--- src/rtl/pc_sequencer.sv ---
// Multicycle FETCH/DECODE/EXECUTE sequencer owning the PC and a circular return-address stack.
// 3 cycles per instruction; input-wait and halt stall in EXECUTE-side states until in_valid / resume.
module pc_sequencer #(
  parameter int unsigned ADDR_W    = 10,
  parameter int unsigned RAS_DEPTH = 4,
  parameter int unsigned RESET_PC  = 0
) (
  input  logic              clock,
  input  logic              reset,
  input  logic              instr_hlt,
  input  logic              instr_in,
  input  logic              instr_jr,
  input  logic              instr_jal,
  input  logic              instr_ret,
  input  logic              instr_jump,
  input  logic              instr_branch,
  input  logic              branch_taken,
  input  logic [ADDR_W-1:0] jump_target,
  input  logic [ADDR_W-1:0] reg_target,
  input  logic [ADDR_W-1:0] branch_offset,
  input  logic              in_valid,
  input  logic              resume,
  output logic [ADDR_W-1:0] pc,
  output logic              fetch_en,
  output logic              ir_load,
  output logic              exec_en,
  output logic              in_ack,
  output logic              halted,
  output logic              ras_overflow,
  output logic              ras_underflow,
  output logic [15:0]       retired
);

  localparam int unsigned PTR_W = (RAS_DEPTH > 1) ? $clog2(RAS_DEPTH) : 1;
  localparam int unsigned CNT_W = PTR_W + 1;
  localparam logic [CNT_W-1:0] RAS_FULL = CNT_W'(RAS_DEPTH);

  typedef enum logic [2:0] {
    S_FETCH, S_DECODE, S_EXEC, S_WAIT_IN, S_HALT
  } state_t;

  state_t             state_q, state_d;
  logic [ADDR_W-1:0]  pc_q, pc_d;
  logic [ADDR_W-1:0]  ras_q [RAS_DEPTH];
  logic [ADDR_W-1:0]  ras_d [RAS_DEPTH];
  logic [PTR_W-1:0]   sp_q, sp_d;
  logic [CNT_W-1:0]   cnt_q, cnt_d;
  logic               ovf_q, ovf_d;
  logic               unf_q, unf_d;
  logic [15:0]        retired_q, retired_d;

  logic               commit;
  logic               ack;
  logic               retire;
  logic [ADDR_W-1:0]  pc_inc;
  logic [PTR_W-1:0]   sp_dec;

  assign pc_inc = pc_q + ADDR_W'(1);
  assign sp_dec = sp_q - PTR_W'(1);

  always_comb begin
    state_d   = state_q;
    pc_d      = pc_q;
    ras_d     = ras_q;
    sp_d      = sp_q;
    cnt_d     = cnt_q;
    ovf_d     = ovf_q;
    unf_d     = unf_q;
    retired_d = retired_q;
    commit    = 1'b0;
    ack       = 1'b0;
    retire    = 1'b0;

    case (state_q)
      S_FETCH:  state_d = S_DECODE;
      S_DECODE: state_d = S_EXEC;
      S_EXEC: begin
        state_d = S_FETCH;
        if (instr_hlt) begin
          state_d = S_HALT;
        end else if (instr_in) begin
          if (in_valid) begin
            commit = 1'b1;
            ack    = 1'b1;
            pc_d   = pc_inc;
          end else begin
            state_d = S_WAIT_IN;
          end
        end else begin
          commit = 1'b1;
          if (instr_jr) begin
            pc_d = reg_target;
          end else if (instr_jal) begin
            // Writing at sp when full lands on the oldest entry, giving circular overwrite.
            ras_d[sp_q] = pc_inc;
            sp_d        = sp_q + PTR_W'(1);
            if (cnt_q == RAS_FULL) ovf_d = 1'b1;
            else                   cnt_d = cnt_q + CNT_W'(1);
            pc_d = jump_target;
          end else if (instr_ret) begin
            if (cnt_q == '0) begin
              unf_d = 1'b1;
              pc_d  = pc_inc;
            end else begin
              sp_d  = sp_dec;
              cnt_d = cnt_q - CNT_W'(1);
              pc_d  = ras_q[sp_dec];
            end
          end else if (instr_jump) begin
            pc_d = jump_target;
          end else if (instr_branch && branch_taken) begin
            pc_d = pc_inc + branch_offset;
          end else begin
            pc_d = pc_inc;
          end
        end
      end
      S_WAIT_IN: begin
        if (in_valid) begin
          commit  = 1'b1;
          ack     = 1'b1;
          pc_d    = pc_inc;
          state_d = S_FETCH;
        end
      end
      S_HALT: begin
        if (resume) begin
          retire  = 1'b1;
          pc_d    = pc_inc;
          state_d = S_FETCH;
        end
      end
      default: state_d = S_FETCH;
    endcase

    if (commit || retire) retired_d = retired_q + 16'd1;
  end

  always_ff @(posedge clock) begin
    if (reset) begin
      state_q   <= S_FETCH;
      pc_q      <= ADDR_W'(RESET_PC);
      sp_q      <= '0;
      cnt_q     <= '0;
      ovf_q     <= 1'b0;
      unf_q     <= 1'b0;
      retired_q <= '0;
      for (int i = 0; i < RAS_DEPTH; i++) ras_q[i] <= '0;
    end else begin
      state_q   <= state_d;
      pc_q      <= pc_d;
      sp_q      <= sp_d;
      cnt_q     <= cnt_d;
      ovf_q     <= ovf_d;
      unf_q     <= unf_d;
      retired_q <= retired_d;
      ras_q     <= ras_d;
    end
  end

  // Strobes are forced low while reset is asserted, whatever state the FSM was in.
  assign fetch_en      = !reset && (state_q == S_FETCH);
  assign ir_load       = !reset && (state_q == S_DECODE);
  assign exec_en       = !reset && commit;
  assign in_ack        = !reset && ack;
  assign halted        = !reset && (state_q == S_HALT);
  assign pc            = pc_q;
  assign ras_overflow  = ovf_q;
  assign ras_underflow = unf_q;
  assign retired       = retired_q;

endmodule

--- config.mk ---
export PLATFORM = ihp-sg13g2
export DESIGN_NAME = pc_sequencer
export DESIGN_NICKNAME = d
export VERILOG_FILES = /design/src/rtl/pc_sequencer.sv
export SDC_FILE = /design/constraint.sdc
export NUM_CORES = 1
export LEC_CHECK = 0
export BUFFER_PORTS_ARGS = -buffer_cell sg13g2_buf_2
export CORE_MARGIN = 20
export CORE_UTILIZATION = 60
export DETAILED_ROUTE_END_ITERATION = 10
export GPL_TIMING_DRIVEN = 0
export PLACE_DENSITY = 0.91
export RECOVER_POWER = 50
export SETUP_SLACK_MARGIN = 0.05
export SYNTH_ARGS = -nofsm -noshare
export SYNTH_HDL_FRONTEND = slang
export SYNTH_SLANG_ARGS = --single-unit
export TNS_END_PERCENT = 1
--- constraint.sdc ---
create_clock -name clock -period 2.8 [get_ports clock]
set_input_delay 0.56 -clock clock [delete_from_list [all_inputs] [get_ports clock]]
set_output_delay 0.56 -clock clock [all_outputs]
set_load 0.03 [all_outputs]
==> results.yml, run 1 <==
place:
  portBuffers: 65
  placed_cells: 906
  gp_congestion: 0.5406
  hpwl_mm: 20.35
timing:
  setup_violations: 0
  tns_ps: 0
  slew_headroom_pct: 81.02
  fin_crit_sh_pct: 92.05
  max_freq_ghz: 0.3880
  drv_fanout: 1
  hold_viol: 0
  worstMarginPinSlew_ps: 475.9
  rsz0062_at_grt: "false"
  slew_violations: 0
  period_minus_slack_ps: 2577
  fin_worst_skew_ps: 5.707
logic_synthesis:
  synth-main-ff-cell: "dfrbpq_1"
  yosysSeqAreaShare_pct: 36.51
  ys_ff_latch: 76
  synthDominantCellAreaShare_pct: 36.51
  synth.area.top_cells: "dfrbpq_1 37%, nor2_1 8.5%, a21oi_1 6.3%"
  synth.distinct_cells: 40
  ys_warn_count: 1
  synth_cells: 727
  synth_area_um2: 10200
  yosys.area.top_type: "dfrbpq_1"
  avgSynthCellArea_um2: 14.03
power_and_ir_drop:
  total_power_uw: 2593
  p_int_uw: 2051
  leakagePower_uw: 0.3330
  p_switching_uw: 542.1
  p_sw_share_pct: 20.90
  pwr-share-seq_pct: 57.9
  combPwrFrac_pct: 13.2
  power_density_nw_per_um2: 216.6
  clockPowerShare_pct: 28.9
  ir_worst_vdd_mv: 1.702
layout:
  area_delta_synth_final_pct: 17.38
  fill_cells: 736
  final_common_cell: "nor2_1"
  drive_gt1_share_pct: 9.365
  n_antenna_cell: 0
  final_cell_count_no_fill: 929
  multi_input_area_um2: 5583
  most-common-layout-cells: "119 x nor2_1, 114 x buf_1, 76 x dfrbpq_1, 76 x tiehi, 71 x a21oi_1"
  layout.nets: 969
  regArea_um2: 3723
global_route:
  grt_overflow_total: 0
  grt_use_total_pct: 12.28
  grt_pass1_wl_mm: 40.14
  grt_max_degree: 17
  antenna_found_initial: 0
  grt_pass1_vias: 5772
die:
  chipHeight_um: 170.4
  die_area_um2: 29030
  initial_core_util_pct: 62.85
  taps: 0
  io_pins: 75
  rows: 33
  core_um2: 16230
  die_w_um: 170.4
worst_setup_path:
  path_class: "reg -> reg"
  critPathSlowestCell: "or4_1"
  startpoint_type: "register"
  cp_data_required_time_ps: 3020
  cp.arrival_ps: 2800
  critPathMaxFanout: 8
  r2r_slack_ps: 220
  end_kind: "register"
  path_cells: "buf_16, buf_2, and3_2, buf_8, nor4_2, buf_2, a221oi_1, or4_1, buf_4, a221oi_1, buf_4, buf_1, a21oi_1, nor3_2, mux2_1, a221oi_1, nor4_2"
  slowest_delay_ps: 260
  critPathMostFrequentCell: "a221oi_1"
clocking:
  ctsHoldBuffers: 0
  clk_latency_ps: 340
  tritoncts: "built"
  clock_sinks: 76
  clk_pin_slew_ps: 40
  cts-root-buf: "buf_4"
  numCtsBuffers: 17
  clk_path_buf_depth: 2
  htreeDepth: 4
worst_hold_path:
  min_path_type: "reg -> reg"
route:
  first_pass_iters: 5
  drt_wl_total_mm: 26.31
  wl_per_cell_um: 28.32
  viasPerCell: 6.729
  drc: 0
  ant_nets: 0
  vias: 6251
  drt_iter0_markers: 631
flow_run:
  maxCapViolCount: 0
run_status:
  outcome: "finished with violations"
  failed_checks: "fanout limit"
state kept, by name (all words and copies together) (netlist names):
register and cells:
ras_q 40, state_q 3, cnt_q 3, retired 16, pc 10, ras_overflow 1, ras_underflow 1, sp_q 2
path summary, 6_finish.rpt:
path | startpoint | endpoint | cells after the start
worst max-delay path | pc[1] | pc[7] | 17
worst min-delay path | ras_underflow | ras_underflow | 2
worst max register to register | pc[1] | pc[7] | 17
worst min register to register | ras_underflow | ras_underflow | 2
routing by layer:
| layer | routed length [um] | GRT usage (%) |
|---|---|---|
| Metal5 | 70 | 0 |
| Metal4 | 3632 | 1.823 |
| Metal3 | 9884 | 15.88 |
| Metal2 | 12720 | 33.88 |
cells in the mapped netlist (9+ instances only):
master / n
a21o_1: 9
nor2_1: 119
and2_1: 13
buf_1: 44
nand3_1: 19
nor3_1: 31
a221oi_1: 17
mux4_1: 10
xnor2_1: 35
inv_1: 34
a22oi_1: 10
nor2b_1: 17
xor2_1: 12
buf_4: 11
nand2b_1: 12
nand2_1: 68
o21ai_1: 53
dfrbpq_1: 76
a21oi_1: 71
cell families (layout without fill, tap and decap cells):
| logic type | after synthesis | count (layout) | share of synthesized area [%] |
|---|---|---|---|
| AO/OA/AOI/OAI | 160 | 160 | 15.63 |
| XOR/XNOR | 47 | 47 | 6.689 |
| buffers and inverters | 100 | 227 | 8.682 |
| flip-flops | 76 | 76 | 36.51 |
| multiplexers | 16 | 16 | 4.804 |
| other | 1 | 76 | 0.07116 |
| AND/OR/NAND/NOR | 327 | 327 | 27.61 |
cell type report:
class / count / area share [%]
timing repair buffer: 106 / 7.017
multi-input combinational: 550 / 46.64
inverter: 35 / 1.607
clock buffer: 17 / 3.274
buffer: 65 / 5.577
tie: 76 / 4.607
sequential: 76 / 31.10
clock inverter: 4 / 0.1819
power groups by stage:
stage | clock network (uW) | registers (uW) | logic (uW)
global route | 799 | 1500 | 369
CTS | 754 | 1500 | 333
floorplan | 0 | 1530 | 213
finish | 750 | 1500 | 341
global placement | 0 | 1520 | 305
detailed placement | 0 | 1520 | 329
repair_timing:
action	in CTS	in global routing
gates resized for setup	0	1
setup buffers	0	2
endpoints found under the setup margin	0	3
metrics by stage:
stage / hold slack, ps / setup WS [ps] / cell area, um2 / utilization, %
floorplan: 283.4 / 564.2 / 10740 / -
CTS: 305.4 / 92.39 / 12030 / 74.14
finish: 308.7 / 222.5 / 11970 / 73.78
global placement: 287.7 / 332.5 / 11330 / 69.84
detailed placement: 295.8 / 98.99 / 11620 / 71.59
global route: 318.4 / 111.9 / 11970 / 73.78
worst max-delay path: cells and delay by family (launching register included):
kind            cells  cell delay, ps
buf+inv             7             840
simple gates        5             640
compound gates      4             590
flops               1             210
mux                 1             190
(Power assumes the default switching activity.)
==> run 2: changes to the inputs <==
Clock period 2.8 ns to 2.85 ns, I/O delays scaled along.
==> run 2 against run 1 <==
Sequential power about the same; the run still ends with fanout limit unresolved; register-to-register slack worse by 20 ps; first-iteration DRC count did not move; largest power group unchanged; largest cell class unchanged.
==> results.yml, run 2 (same netlist as run 1, synthesis figures left out) <==
route:
  vias: 6252
  wl_per_cell_um: 28.32
  ant_nets: 0
  first_pass_iters: 5
  viasPerCell: 6.730
  drt_iter0_markers: 631
  drc: 0
  drt_wl_total_mm: 26.31
timing:
  whs_ps: 308.7
  fin_crit_sh_pct: 92.95
  tns_ps: 0
  slew_headroom_pct: 81.02
  period_minus_slack_ps: 2649
  fin_worst_skew_ps: 5.708
  slew_violations: 0
  hold_viol: 0
  setup_violations: 0
  max_freq_ghz: 0.3775
  rsz0062_at_grt: "false"
  drv_fanout: 1
  worstMarginPinSlew_ps: 475.9
clocking:
  numCtsBuffers: 17
  clock_sinks: 76
  post_cts_resized: 0
  ctsHoldBuffers: 0
  clk_path_buf_depth: 2
  tritoncts: "built"
  clk_latency_ps: 340
  htreeDepth: 4
  cts-root-buf: "buf_4"
  clk_pin_slew_ps: 40
worst_setup_path:
  r2r-start: "pc[1]"
  r2r_slack_ps: 200
  end_kind: "register"
  startpoint: "pc[1]"
  r2r_cells: 17
  critPathMaxFanout: 8
  cp_data_required_time_ps: 3070
  timing.rr.end: "pc[7]"
  startpoint_type: "register"
  cp.arrival_ps: 2870
  path_class: "reg -> reg"
  endpoint: "pc[7]"
layout:
  most-common-layout-cells: "119 x nor2_1, 115 x buf_1, 76 x dfrbpq_1, 76 x tiehi, 71 x a21oi_1"
  regMostFlops: "ras_q"
  area_delta_synth_final_pct: 17.36
  layout.nets: 969
  drive_gt1_share_pct: 9.257
  n_antenna_cell: 0
  fill_cells: 737
  utilization_pct: 73.77
  largest_reg_flops: 40
  regArea_um2: 3723
  multi_input_area_um2: 5583
  final_common_cell: "nor2_1"
flow_run:
  maxCapViolCount: 0
power_and_ir_drop:
  clockPowerShare_pct: 28.9
  power_density_nw_per_um2: 212.8
  combPwrFrac_pct: 13.2
  p_int_uw: 2015
  pwr-share-seq_pct: 57.9
  ir_worst_vdd_mv: 1.672
  p_sw_share_pct: 20.91
  p_switching_uw: 532.7
  total_power_uw: 2548
  leakagePower_uw: 0.3329
global_route:
  grtUsagemetal2_pct: 33.88
  grt_util_metal3_pct: 15.88
  grt_max_degree: 17
  grt_pass1_vias: 5772
  grt.busiest_layer: "Metal2"
  grt_util_metal4_pct: 1.823
  antenna_found_initial: 0
  grt_use_total_pct: 12.28
  grt_overflow_total: 0
  grt_pass1_wl_mm: 40.14
die:
  initial_core_util_pct: 62.85
  io_pins: 75
  core_um2: 16230
  rows: 33
  chipHeight_um: 170.4
  die_area_um2: 29030
  die_w_um: 170.4
  taps: 0
place:
  gp_congestion: 0.5406
  portBuffers: 65
  hpwl_mm: 20.35
worst_hold_path:
  min_path_type: "reg -> reg"
run_status:
  failed_checks: "fanout limit"
  outcome: "finished with violations"
[run 2: critical path: stages (launching register included)]
cell and delay, ps:
dfrbpq_1 210, buf_16 90, buf_1 170, and3_2 150
buf_8 90, nor4_2 80, buf_2 130, a221oi_1 110
or4_1 260, buf_4 100, a221oi_1 170, buf_4 150
buf_1 150, a21oi_1 110, nor3_2 110, mux2_1 190
a221oi_1 200, nor4_2 70
[run 2: cell type report]
class                      instances  area share (%)
sequential                        76           31.11
timing repair buffer             106           7.003
clock buffer                      17           3.274
tie                               76           4.608
buffer                            65           5.578
multi-input combinational        550           46.64
inverter                          35           1.607
clock inverter                     4          0.1819
[run 2: worst min-delay path by stage]
stage	start	to	slack, ps	depth (start not counted)
finish	ras_underflow	ras_underflow	310	2
global route	ras_underflow	ras_underflow	320	2
CTS	ras_underflow	ras_underflow	310	2
detailed placement	ras_underflow	ras_underflow	300	2
global placement	ras_underflow	ras_underflow	290	2
floorplan	ras_q[30]	ras_q[30]	280	2
[run 2: timing repair]
| action | CTS | global route |
|---|---|---|
| setup endpoints to repair | 0 | 3 |
| setup buffers | 0 | 2 |
| endpoints found under the hold margin | 0 | 0 |
[run 2: metal layers]
layer | wire length [um] | vias up
Metal5 | 70 | -
Metal4 | 3632 | 17
Metal3 | 9882 | 566
Metal2 | 12720 | 2797
Metal1 | - | 2872
[run 2: stage by stage]
| step | setup slack [ps] | area (um2) | instances |
|---|---|---|---|
| after detailed placement | 139.0 | 11620 | 906 |
| after floorplan | 604.2 | 10740 | 802 |
| after global placement | 372.5 | 11330 | 867 |
| after CTS | 142.4 | 12030 | 927 |
| final | 200.9 | 11970 | 929 |
| after global routing | 83.53 | 11970 | 929 |
[run 2: power by group through the flow]
stage	registers, uW	logic, uW	clock network (uW)
global route	1480	362	785
detailed placement	1490	323	0
CTS	1480	327	741
global placement	1490	299	0
finish	1480	335	737
floorplan	1500	209	0
